File: config.mk
export PLATFORM = asap7
export DESIGN_NAME = divider_array_issue_ctrl
export DESIGN_NICKNAME = d
export VERILOG_FILES = /design/src/rtl/divider_array_issue_ctrl.sv
export SDC_FILE = /design/constraint.sdc
export NUM_CORES = 1
export LEC_CHECK = 0
export BUFFER_PORTS_ARGS = -buffer_cell BUFx4_ASAP7_75t_R
export CAP_MARGIN = 10
export CORE_MARGIN = 1
export CORE_UTILIZATION = 43
export CORNER = BC
export DETAILED_ROUTE_END_ITERATION = 6
export PLACE_DENSITY = 0.71
export SETUP_SLACK_MARGIN = 40.0
export SLEW_MARGIN = 10
export SYNTH_ARGS = -nofsm -noshare
export SYNTH_HDL_FRONTEND = slang
export SYNTH_SLANG_ARGS = --single-unit
File: constraint.sdc
# times in ps, capacitances in fF
create_clock -name clk -period 170 [get_ports clk]
set_input_delay 17 -clock clk [delete_from_list [all_inputs] [get_ports clk]]
set_output_delay 17 -clock clk [all_outputs]
set_load 1 [all_outputs]
File: src/rtl/divider_array_issue_ctrl.sv
// divider_array_issue_ctrl
//
// Issue/collect controller for an external combinational divider array.
// A request (in_n / in_d) is latched onto the array inputs, held for
// SETTLE_CYCLES cycles, then the array outputs are captured and offered to
// the consumer until it accepts them.
//
// Handshakes: a transfer happens on a rising edge where valid and ready are
// both 1. The producer side (in_valid/in_ready) transfers only in IDLE; the
// consumer side (out_valid/out_ready) only in DONE. in_ready and out_valid do
// not depend combinationally on in_valid or out_ready.
//
// Optional feature (macro DIV_OVF_CHECK_EN): divide-by-zero and quotient
// overflow detection on the latched operands. When it is not defined, the
// flags are tied 0 and the array result is passed through untouched.
//
// Ports:
//   clk, rst_n            clock, asynchronous active-low reset
//   in_valid/in_ready     request handshake
//   in_n[15:0], in_d[7:0] dividend, divisor
//   div_n, div_d          registered operands driven to the divider array
//   div_q, div_r          quotient / remainder from the divider array
//   out_valid/out_ready   result handshake
//   out_q, out_r          registered quotient / remainder
//   out_dbz, out_ovf      divide-by-zero / quotient-overflow flags
//   busy                  high whenever the FSM is not IDLE
//   dbg_state[1:0]        current FSM state (0 IDLE, 1 SETTLE, 2 DONE)
module divider_array_issue_ctrl #(
    parameter int SETTLE_CYCLES = 2  // legal range 1..15
) (
    input  logic        clk,
    input  logic        rst_n,
    input  logic        in_valid,
    output logic        in_ready,
    input  logic [15:0] in_n,
    input  logic [7:0]  in_d,
    output logic [15:0] div_n,
    output logic [7:0]  div_d,
    input  logic [7:0]  div_q,
    input  logic [7:0]  div_r,
    output logic        out_valid,
    input  logic        out_ready,
    output logic [7:0]  out_q,
    output logic [7:0]  out_r,
    output logic        out_dbz,
    output logic        out_ovf,
    output logic        busy,
    output logic [1:0]  dbg_state
);

    typedef enum logic [1:0] {
        IDLE   = 2'd0,
        SETTLE = 2'd1,
        DONE   = 2'd2
    } state_t;

    state_t     state;
    logic [3:0] cnt;

    // Result as it will be captured at the end of SETTLE.
    logic       res_dbz;
    logic       res_ovf;
    logic [7:0] res_q;
    logic [7:0] res_r;

`ifdef DIV_OVF_CHECK_EN
    // The quotient fits in 8 bits only when the upper dividend byte is
    // strictly below the divisor; otherwise the array output is meaningless.
    always_comb begin
        res_dbz = (div_d == 8'd0);
        res_ovf = !res_dbz && (div_n[15:8] >= div_d);
        res_q   = (res_dbz || res_ovf) ? 8'hFF : div_q;
        res_r   = res_dbz ? div_n[7:0] : div_r;
    end
`else
    always_comb begin
        res_dbz = 1'b0;
        res_ovf = 1'b0;
        res_q   = div_q;
        res_r   = div_r;
    end
`endif

    // rst_n gating keeps in_ready low while reset is held, so no accept can
    // appear to happen during reset.
    assign in_ready  = (state == IDLE) && rst_n;
    assign busy      = (state != IDLE);
    assign dbg_state = state;

    always_ff @(posedge clk or negedge rst_n) begin
        if (!rst_n) begin
            state     <= IDLE;
            cnt       <= 4'd0;
            div_n     <= 16'd0;
            div_d     <= 8'd0;
            out_q     <= 8'd0;
            out_r     <= 8'd0;
            out_dbz   <= 1'b0;
            out_ovf   <= 1'b0;
            out_valid <= 1'b0;
        end else begin
            case (state)
                IDLE: begin
                    if (in_valid) begin
                        div_n <= in_n;
                        div_d <= in_d;
                        cnt   <= 4'(SETTLE_CYCLES - 1);
                        state <= SETTLE;
                    end
                end
                SETTLE: begin
                    if (cnt == 4'd0) begin
                        out_q     <= res_q;
                        out_r     <= res_r;
                        out_dbz   <= res_dbz;
                        out_ovf   <= res_ovf;
                        out_valid <= 1'b1;
                        state     <= DONE;
                    end else begin
                        cnt <= cnt - 4'd1;
                    end
                end
                DONE: begin
                    // Returning to IDLE here means the earliest next accept
                    // is one edge after the result handshake.
                    if (out_ready) begin
                        out_valid <= 1'b0;
                        state     <= IDLE;
                    end
                end
                default: begin
                    state <= IDLE;
                end
            endcase
        end
    end

endmodule

==> summary.md, run 1 <==
| Metric | Value |
|---|---|
| Drt first pass iters | 3 |
| RePlAce Congestion | about 0.53 |
| First-pass GRT wire length | 1270 µm |
| Vias per Instance | 5.87 |
| Hold Slack | ~1.7 ps |
| Initial DRC Count | about 120 |
| Final min period | about 170 ps |
| Cell variety after synth | 29 |
| Sum of negative setup slack | 0 ps |
| Mapped cell area | 32.1 µm² |
| Status | finished clean |
| Largest family of logic cells by synthesized area | simple AND/OR/NAND/NOR gates |
| DR WL M3 | around 520 µm |
| Area share of the largest cell type after synthesis | 0.555 |
| Clock root cell | BUFx2 |
| R2R setup slack | between 1 and 1.5 ps |
| Compound-cell area share of the yosys netlist | 0.158 |
| Hold path depth | 3 |
| Final WL | approximately 960 µm |
| Synthesized area per cell | around 0.15 µm² |
| Residual DRC count | 0 |
| Ys Warns | 1 |
| CTS max path bufs | 2 |
| Share of layout cells above drive strength 1 | 0.549 |
| Initial core utilization | 0.447 |
| Largest net degree at the start of global routing | 48 |
| Hold Crit Start | div_q[1] |
| Simple-Gate Fraction of Synth Area | 0.160 |
| Commonest non-fill, non-tap cells in the layout | BUFx3, DFFASRHQNx1, TIEHIx1 |
| Peak VDD IR | approximately 13,000 µV |
| # IOs | 91 |
| Critical R2R Capture | dbg_state[1] |
| Synth top area cells | DFFASRHQNx1, AO21x1, AND2x2, INVx1, AND4x1 |
| #FFs+latches synth | 47 |
| Tightest Hold Check Type | in -> reg |
| Clock sinks | 47 |
| Maximum clock rate | 5920 MHz |
| Routed len/inst | about 1.9 µm |
| Worst R2R Start | dbg_state[1] |
| Rel. slew slack | 0.662 |
| Chip width | 10.6 µm |
| Worst Path Arrival | between 150 and 200 ps |
| Final Setup Violations | 0 |
| Critical path fanouts, max | 9 |
| Floorplan row count | 31 |
| DIE HEIGHT | ~11 µm |
| Worst Clk Skew | 4.00 ps |
| Sequential area share after synthesis | 0.555 |
| Commonest non-fill, non-tap cell in the layout | BUFx3 |
| Die area | ~110 µm² |
| Layout Area Growth over Synthesis | 77.1% |
| Vias | between 3,000 and 4,000 |
| I/O Buffers | 88 |
| Worst setup SP type | register |
| GRT Total Usage | 0.0895 |
| Hold path endpoint | out_q[1] |
| H-tree Lvls | 2 |
| Fin. max-slew vios | 0 |
| Final Net Count | just under 500 |
| Routed Antenna Nets | 0 |
| Final Hold Fails | 0 |
| Slew at the pin with the worst max-slew slack | around 110 ps |
| DP HPWL | between 500 and 600 µm |
| Critical Path RT | around 200 ps |
| Adder-cell area share of the yosys netlist | 0 |
| Max cap viols | 0 |
| Clock Pin Slew Worst Setup and Hold Paths | around 31 ps |
| Core Area | 71.9 µm² |
| CP endpoint kind | register |
| TritonCTS clock tree | built |
| Cells after synthesis | about 220 |
| Crit path kind | reg -> reg |
| RSZ-0062 raised after global routing | true |
| Register-to-Register Path Depth | 6 |
| WL M2 | ~290 µm |
| Area leader, netlist | DFFASRHQNx1 |
| Critical Path Start | dbg_state[1] |
| Gr ovfl total | 0 |
| ANT cells | 0 |
| Xor and xnor area share after synthesis | 0 |
| Num CTS Buffers | 5 |
| Later-pin clock latency in the skew report | approximately 42 ps |
| Power density cells | around 48,000 nW/µm² |
| Vias in the first global route | 2,683 |
| Tcrit/Tclk final | 0.993 |
| Leak | roughly 33 nW |
| DR WL M4 | 85 µm |
==> cell type report <==
type	instances	area, µm²
Clock buffer	7	0.773
Clock inverter	1	0.0729
Fill cell	302	15.0
Inverter	46	2.08
Multi-Input combinational cell	108	12.6
Sequential cell	47	17.8
Tap cell	62	1.81
Tie cell	49	2.14
Timing Repair Buffer	194	19.6
==> report_power, final <==
part           switching [mW]  leakage (nW)  internal (mW)  total [mW]
clock network           0.139         0.647          0.110       0.249
registers              0.0698          5.33          0.666       0.736
logic                   0.689          27.2           1.04        1.73
total                   0.897          33.2           1.82        2.71
==> sequential cells by signal, summed over array words and instances, names as in the netlist <==
register   cells
out_q          8
dbg_state      2
cnt            4
out_r          8
div_n         16
out_valid      1
div_d          8
==> stage by stage <==
step                      total power [mW]  cell area (µm²)  setup slack (ps)   util  std cells
after floorplan                       1.54             35.9              11.4      -        263
after detailed placement              1.91             45.7              16.7  0.635        409
after global routing                  2.79             56.9             -1.53  0.792        514
after CTS                             2.50             53.2              7.65  0.740        477
after global placement                1.90             45.7              19.2  0.635        409
final                                 2.71             56.9              1.13  0.792        514
==> cells by family after synthesis <==
family,after synthesis
buffers and inverters,62
AND/OR/NAND/NOR,54
other,2
AO/OA/AOI/OAI,51
flip-flops,47
==> worst max path at each step <==
stage,end,slack (ps),cells past startpoint
4_1_cts,in_ready,8,3
2_1_floorplan,out_q[1],11,4
3_5_place_dp,div_n[10],17,3
5_1_grt,in_ready,-2,3
3_3_place_gp,div_n[10],19,3
6_report,dbg_state[1],1,6
==> worst max-delay path: stages (launching register included) <==
cell,delay [ps]
DFFASRHQNx1,50
BUFx3,18
BUFx6f,15
INVx6,6
OR4x1,33
BUFx6f,21
NAND2x1,11
==> Yosys cell counts (all sizes together) <==
cell type  number
AND2           24
AND3            4
AND4           17
AO21           41
AOI22           1
BUF            16
DFFASRHQN      47
INV            46
NAND2           5
NAND3           2
OA21            1
OA211           2
OA22            1
OA31            1
OAI21           2
OAI22           2
OR3             1
OR4             1
TIEHI           1
TIELO           1
==> routing by layer <==
metal	track usage	part of all wire	up-vias
M7	0	0	-
M6	0	0	0
M5	0.0416	0.064	0
M4	0.0245	0.089	69
M3	0.192	0.55	228
M2	0.178	0.30	1610
M1	-	-	1110
==> timing repair <==
item                       4_1_cts  5_1_grt
hold endpoints to repair        20       14
setup buffers                   34       21
setup endpoints to repair       89       91
cloned                           6        2
gates resized for setup         63       22
hold buffers                    20       14
pin swaps                       28       13
(Power assumes the default switching activity.)
==> inputs of run 2 (changes only) <==
--- a/config.mk
+++ b/config.mk
@@ -5,13 +5,12 @@
 export SDC_FILE = /design/constraint.sdc
 export NUM_CORES = 1
 export LEC_CHECK = 0
-export BUFFER_PORTS_ARGS = -buffer_cell BUFx4_ASAP7_75t_R
 export CAP_MARGIN = 10
 export CORE_MARGIN = 1
 export CORE_UTILIZATION = 43
 export CORNER = BC
 export DETAILED_ROUTE_END_ITERATION = 6
-export PLACE_DENSITY = 0.71
+export DONT_BUFFER_PORTS = 1
 export SETUP_SLACK_MARGIN = 40.0
 export SLEW_MARGIN = 10
 export SYNTH_ARGS = -nofsm -noshare
==> run 2 against run 1 <==
- fmax grew 8.0%
- largest power group unchanged
- clock skew grew 0.33 ps
- critical endpoint is now dbg_state[0]
- sequential power is essentially flat
- combinational power shrank 37%
- critical path depth shrank 3
- register-to-register slack gained 13 ps
- clock power shrank 11%
==> summary.md, run 2 (same netlist as run 1, synthesis figures left out) <==
| Metric | Value |
|---|---|
| H-tree Lvls | 2 (unchanged) |
| Buf/Inv on CP | 3 (was 4) |
| Final min period | 156 ps (was 169 ps) |
| CTS max path bufs | 2 (unchanged) |
| Biggest register | div_n (unchanged) |
| Final Setup Violations | 0 (unchanged) |
| Max cap viols | 0 (unchanged) |
| Most Crowded Layer GR | M2 (was M3) |
| Commonest non-fill, non-tap cell in the layout | BUFx2 (was BUFx3) |
| GRT M3 Usage | 0.182 (was 0.192) |
| First-pass GRT wire length | 1230 µm (was 1270 µm) |
| Fin. max-slew vios | 0 (unchanged) |
| Pre-CTS setup slack | 12.9 ps (was 16.7 ps) |
| Final Hold Fails | 0 (unchanged) |
| RePlAce Congestion | 0.511 (was 0.525) |
| Die area | 113 µm² (unchanged) |
| I/O Buffers | 0 (was 88) |
| Largest delay share family, worst path | flip-flops (was buffers and inverters) |
| Slew at the pin with the worst max-slew slack | 147 ps (was 108 ps) |
| Crit path top cell by count | BUFx6f (unchanged) |
| Crit path setup slack, layout | 13.6 ps (was 1.13 ps) |
| Critical R2R Capture | out_r[4] (was dbg_state[1]) |
| Vias | 2,606 (was 3,017) |
| Initial DRC Count | 51 (was 117) |
| Power consumption | 2.04 mW (was 2.71 mW) |
| Leak | 25.1 nW (was 33.2 nW) |
| Floorplan row count | 31 (unchanged) |
| Status | finished clean (unchanged) |
| Residual DRC count | 0 (unchanged) |
| Drt first pass iters | 3 (unchanged) |
| Max reg flops | 16 (unchanged) |
| Final Net Count | 416 (was 495) |
| Chip width | 10.6 µm (unchanged) |
| CP cell instances | INVx1 -> BUFx6f -> BUFx6f (was BUFx3 -> BUFx6f -> INVx6 -> OR4x1 -> BUFx6f -> NAND2x1) |
| Tightest Hold Check Type | in -> async (was in -> reg) |
| Commonest non-fill, non-tap cells in the layout | BUFx2, DFFASRHQNx1, TIEHIx1 (was BUFx3, DFFASRHQNx1, TIEHIx1) |
| Clock Pin Slew Worst Setup and Hold Paths | 29 ps (was 31 ps) |
| DIE HEIGHT | 10.6 µm (unchanged) |
| Worst R2R Start | dbg_state[0] (was dbg_state[1]) |
| # IOs | 91 (unchanged) |
| Vias per Instance | 5.99 (was 5.87) |
| Vias in the first global route | 2,558 (was 2,683) |
| Final WL | 794 µm (was 955 µm) |
| GRT Total Usage | 0.0878 (was 0.0895) |
| Num CTS Buffers | 5 (unchanged) |
| R2R setup slack | 15 ps (was 1 ps) |
| Worst setup SP type | register (unchanged) |
| Critical path fanouts, max | 4 (was 9) |
| DP HPWL | 432 µm (was 513 µm) |
| Tcrit/Tclk final | 0.920 (was 0.993) |
| Core Area | 71.9 µm² (unchanged) |
| Initial core utilization | 0.447 (unchanged) |
| Critical Path RT | 153 ps (was 201 ps) |
| Worst Clk Skew | 4.33 ps (was 4.00 ps) |
| Maximum clock rate | 6390 MHz (was 5920 MHz) |
| Sum of negative setup slack | 0 ps (unchanged) |
| Crit-path slowest cell | DFFASRHQNx1 (unchanged) |
| Slowest stage delay, CP | 56 ps (was 50 ps) |
| Routed Antenna Nets | 0 (unchanged) |
| Worst Path Arrival | 139 ps (was 199 ps) |
| CP endpoint kind | output pin (was register) |
| RSZ-0062 raised after global routing | true (unchanged) |
| TritonCTS clock tree | built (unchanged) |
| Final core occ | 0.661 (was 0.792) |
| Register-to-Register Path Depth | 5 (was 6) |
| Clock root cell | BUFx2 (unchanged) |
| Routed len/inst | 1.83 µm (was 1.86 µm) |
| Peak VDD IR | 10,400 µV (was 12,900 µV) |
| Later-pin clock latency in the skew report | 40 ps (was 42 ps) |
| Grt M2 use | 0.183 (was 0.178) |
| Crit path kind | reg -> out (was reg -> reg) |
| Share of layout cells above drive strength 1 | 0.456 (was 0.549) |
| GRT M4 Usage | 0.0321 (was 0.0245) |
| ANT cells | 0 (unchanged) |
| Layout Area Growth over Synthesis | 47.9% (was 77.1%) |
| Largest net degree at the start of global routing | 48 (unchanged) |
| Power density cells | 43,000 nW/µm² (was 47,700 nW/µm²) |
| Gr ovfl total | 0 (unchanged) |
| Rel. slew slack | 0.540 (was 0.662) |
| Clock sinks | 47 (unchanged) |
==> run 2: repair_timing <==
item	CTS	global route
resized for setup	32	1
hold buffers	84	1
endpoints found under the hold margin	94	1
setup buffers	12	1
cloned	7	0
endpoints found under the setup margin	51	51
pin swaps	26	3
==> run 2: worst register-to-register path, delay by kind of cell (launching register included) <==
kind / cells / stage delay [ps]
buffers and inverters: 3 / 48
DFF: 1 / 56
and+or+nand+nor: 1 / 26
AOI/OAI and AO/OA: 1 / 12
==> run 2: where the power goes <==
part / leakage (nW) / total (mW) / internal (mW) / switching, mW
Sequential: 5.33 / 0.738 / 0.666 / 0.0716
Clock: 0.533 / 0.221 / 0.0947 / 0.126
Combinational: 19.2 / 1.09 / 0.541 / 0.546
Total: 25.1 / 2.04 / 1.30 / 0.743
==> run 2: metal layers <==
metal,share of wire,wire length [µm]
M4,0.10,80
M7,0,0
M3,0.49,387
M6,0,0
M5,0.065,52
M2,0.34,273
==> run 2: final cells by class <==
class / count / area [µm²]
Inverter: 46 / 2.08
Timing Repair Buffer: 111 / 9.32
Sequential cell: 47 / 17.8
Tap cell: 62 / 1.81
Fill cell: 365 / 24.3
Multi-Input combinational cell: 112 / 13.6
Clock buffer: 8 / 0.744
Tie cell: 49 / 2.14
==> run 2: per-stage QoR <==
step	hold WS, ps	cells	area [µm²]
after detailed placement	0.884	322	36.6
final	1.91	435	47.5
after global routing	4.76	435	47.5
after CTS	0.202	433	47.3
after floorplan	0.0965	263	35.9
after global placement	0.971	322	36.6
==> run 2: worst max path at each step <==
stage	from	end	cells after the start	slack [ps]
after CTS	dbg_state[0]	dbg_state[0]	3	14
final	dbg_state[0]	dbg_state[0]	3	14
after detailed placement	dbg_state[1]	cnt[3]	3	13
after global routing	dbg_state[0]	dbg_state[0]	3	7
after global placement	dbg_state[1]	cnt[3]	3	14
after floorplan	cnt[1]	out_q[1]	4	11
==> inputs of run 3 (changes only) <==
--- a/config.mk
+++ b/config.mk
@@ -6,11 +6,14 @@
 export NUM_CORES = 1
 export LEC_CHECK = 0
 export CAP_MARGIN = 10
+export CELL_PAD_IN_SITES_DETAIL_PLACEMENT = 0
+export CELL_PAD_IN_SITES_GLOBAL_PLACEMENT = 2
 export CORE_MARGIN = 1
-export CORE_UTILIZATION = 43
+export CORE_UTILIZATION = 39
 export CORNER = BC
 export DETAILED_ROUTE_END_ITERATION = 6
 export DONT_BUFFER_PORTS = 1
+export PLACE_DENSITY_LB_ADDON = 0.1
 export SETUP_SLACK_MARGIN = 40.0
 export SLEW_MARGIN = 10
 export SYNTH_ARGS = -nofsm -noshare
==> run 3 against run 2 <==
- setup slack better by 1.4 ps
- sequential cell count stayed put
- worst hold slack worse by 1.5 ps
- non-clock buffer count is 6 higher
- global-route usage is 0.85 points lower
- sequential power is 1% lower
- first-iteration DRC count is 9.8% lower
- die area is 8.3% higher
- count of clock-buffer cells in the layout is 1 lower
- critical path depth is 1 higher
- power is 1.0% lower
==> summary.md, run 3 (same netlist as run 1, synthesis figures left out) <==
| Metric | Value |
|---|---|
| Status | finished clean (unchanged) |
| Worst Clk Skew | 3.84 ps (was 4.33 ps) |
| Power Internal | 1.30 mW (about the same) |
| Sw Share | 0.357 (was 0.364) |
| Residual DRC count | 0 (unchanged) |
| Crit-path slowest cell | DFFASRHQNx1 (unchanged) |
| Final min period | 155 ps (was 156 ps) |
| Later-pin clock latency in the skew report | 41 ps (was 40 ps) |
| ANT cells | 0 (unchanged) |
| Vias per Instance | 5.77 (was 5.99) |
| Critical path fanouts, max | 7 (was 4) |
| Critical Path RT | 199 ps (was 153 ps) |
| # IOs | 91 (unchanged) |
| Tcrit/Tclk final | 0.912 (was 0.920) |
| Sum of negative setup slack | 0 ps (unchanged) |
| DP HPWL | 450 µm (was 432 µm) |
| Peak VDD IR | 10,400 µV (about the same) |
| First-pass GRT wire length | 1230 µm (about the same) |
| Biggest register | div_n (unchanged) |
| Die area | 123 µm² (was 113 µm²) |
| Combinational share of power | 0.525 (was 0.531) |
| Largest delay share family, worst path | simple AND/OR/NAND/NOR gates (was flip-flops) |
| Buf/Inv on CP | 1 (was 3) |
| DIE HEIGHT | 11.1 µm (was 10.6 µm) |
| Clock root cell | BUFx2 (unchanged) |
| Drt first pass iters | 4 (was 3) |
| RePlAce Congestion | 0.498 (was 0.511) |
| Routed Antenna Nets | 0 (unchanged) |
| CTS max path bufs | 2 (unchanged) |
| H-tree Lvls | 2 (unchanged) |
| Clock sinks | 47 (unchanged) |
| Seq pwr share | 0.360 (was 0.361) |
| Power density cells | 43,200 nW/µm² (was 43,000 nW/µm²) |
| Worst Path Arrival | 184 ps (was 139 ps) |
| Max cap viols | 0 (unchanged) |
| Layout Area Growth over Synthesis | 45.8% (was 47.9%) |
| Clock power share | 0.115 (was 0.108) |
| RSZ-0062 raised after global routing | true (unchanged) |
| Critical Path Start | cnt[0] (was dbg_state[0]) |
| P_sw | 0.723 mW (was 0.743 mW) |
| Chip width | 11.1 µm (was 10.6 µm) |
| Slowest stage delay, CP | 53 ps (was 56 ps) |
| CP endpoint kind | register (was output pin) |
| Placed Cells | 326 (was 322) |
| Largest net degree at the start of global routing | 48 (unchanged) |
| Slew at the pin with the worst max-slew slack | 153 ps (was 147 ps) |
| Final Hold Fails | 0 (unchanged) |
| Rel. slew slack | 0.522 (was 0.540) |
| Vias in the first global route | 2,545 (was 2,558) |
| Tightest Hold Check Type | in -> async (unchanged) |
| Crit path kind | reg -> reg (was reg -> out) |
| Routed len/inst | 1.75 µm (was 1.83 µm) |
| Initial core utilization | 0.400 (was 0.447) |
| Final Net Count | 417 (was 416) |
| Initial DRC Count | 46 (was 51) |
| Worst setup SP type | register (unchanged) |
| Leak | 24.5 nW (was 25.1 nW) |
| Crit path setup slack, layout | 15.0 ps (was 13.6 ps) |
| Worst R2R Start | cnt[0] (was dbg_state[0]) |
| CP cell instances | AND4x2 -> BUFx6f -> AND4x1 -> AO21x2 (was INVx1 -> BUFx6f -> BUFx6f) |
| Fin. max-slew vios | 0 (unchanged) |
| Vias | 2,537 (was 2,606) |
| Core Area | 80.4 µm² (was 71.9 µm²) |
| Commonest non-fill, non-tap cell in the layout | BUFx2 (unchanged) |
| Hold Slack | 0.440 ps (was 1.91 ps) |
| Commonest non-fill, non-tap cells in the layout | BUFx2, DFFASRHQNx1, TIEHIx1 (unchanged) |
| Share of layout cells above drive strength 1 | 0.460 (was 0.456) |
| Final Setup Violations | 0 (unchanged) |
| Final non-filler cell total | 440 (was 435) |
| Gr ovfl total | 0 (unchanged) |
| Num CTS Buffers | 5 (unchanged) |
| Clock Pin Slew Worst Setup and Hold Paths | 33 ps (was 29 ps) |
| TritonCTS clock tree | built (unchanged) |
| Pre-CTS setup slack | 11.3 ps (was 12.9 ps) |
| I/O Buffers | 0 (unchanged) |
| Floorplan row count | 33 (was 31) |
| Max reg flops | 16 (unchanged) |
| Final WL | 770 µm (was 794 µm) |
| GRT Total Usage | 0.0793 (was 0.0878) |
| Maximum clock rate | 6450 MHz (was 6390 MHz) |
==> run 3: cell types whose count changed in the layout (fill, tap and decap cells not counted), moves of 2 or more <==
cell     before  now
BUFx8         0    2
NAND3x2       4    1
AND2x2        0    6
AND2x4       24   18
BUFx6f       11   17
==> run 3: layer usage <==
| layer | wire length, µm | GRT usage | share of wire |
|---|---|---|---|
| M2 | 283 | 0.165 | 0.37 |
| M3 | 360 | 0.163 | 0.47 |
| M7 | 0 | 0 | 0 |
| M6 | 0 | 0 | 0 |
| M4 | 78 | 0.0335 | 0.10 |
| M5 | 48 | 0.0266 | 0.062 |
==> run 3: power groups by stage <==
stage	combinational (mW)	sequential, mW	clock [mW]
after floorplan	0.809	0.732	0
after detailed placement	0.806	0.747	0
after global routing	1.11	0.738	0.250
after CTS	1.06	0.729	0.242
after global placement	0.805	0.747	0
final	1.06	0.729	0.233
==> run 3: repair_timing <==
item	in CTS	in global routing
gates cloned	7	1
setup endpoints to repair	51	51
pin swaps	19	29
hold buffers	85	0
resized for setup	27	3
hold endpoints to repair	91	0
setup buffers	12	1
==> run 3: worst register-to-register path, stage delays in order, from the launching register on <==
cell	delay, ps
DFFASRHQNx1	53
AND4x2	36
BUFx6f	18
AND4x1	23
AO21x2	12
==> run 3: layout make-up <==
type                       count  area, µm²
timing repair buffer         117       9.97
fill                         430       33.5
tie                           49       2.14
multi-input combinational    107       12.1
tap                           66       1.92
clock inverter                 1     0.0875
inverter                      46       2.11
clock buffer                   7      0.714
sequential                    47       17.8
==> run 3: through the flow <==
step                      total power [mW]  area (µm²)  utilization
after floorplan                       1.54        35.9            -
after global placement                1.55        36.8        0.458
after detailed placement              1.55        36.8        0.458
after CTS                             2.03        46.6        0.580
after global routing                  2.10        46.8        0.583
final                                 2.02        46.8        0.583
==> run 3: path summary, 6_finish.rpt <==
check / end / slack [ps] / cells past startpoint
max: out_q[6] / 15 / 4
min: out_valid / 0.4 / 1
max reg2reg: out_q[6] / 15 / 4
min reg2reg: out_valid / 40 / 1
max in group asynchronous: div_n[13] / 136 / 1
min in group clk: dbg_state[1] / 4 / 4
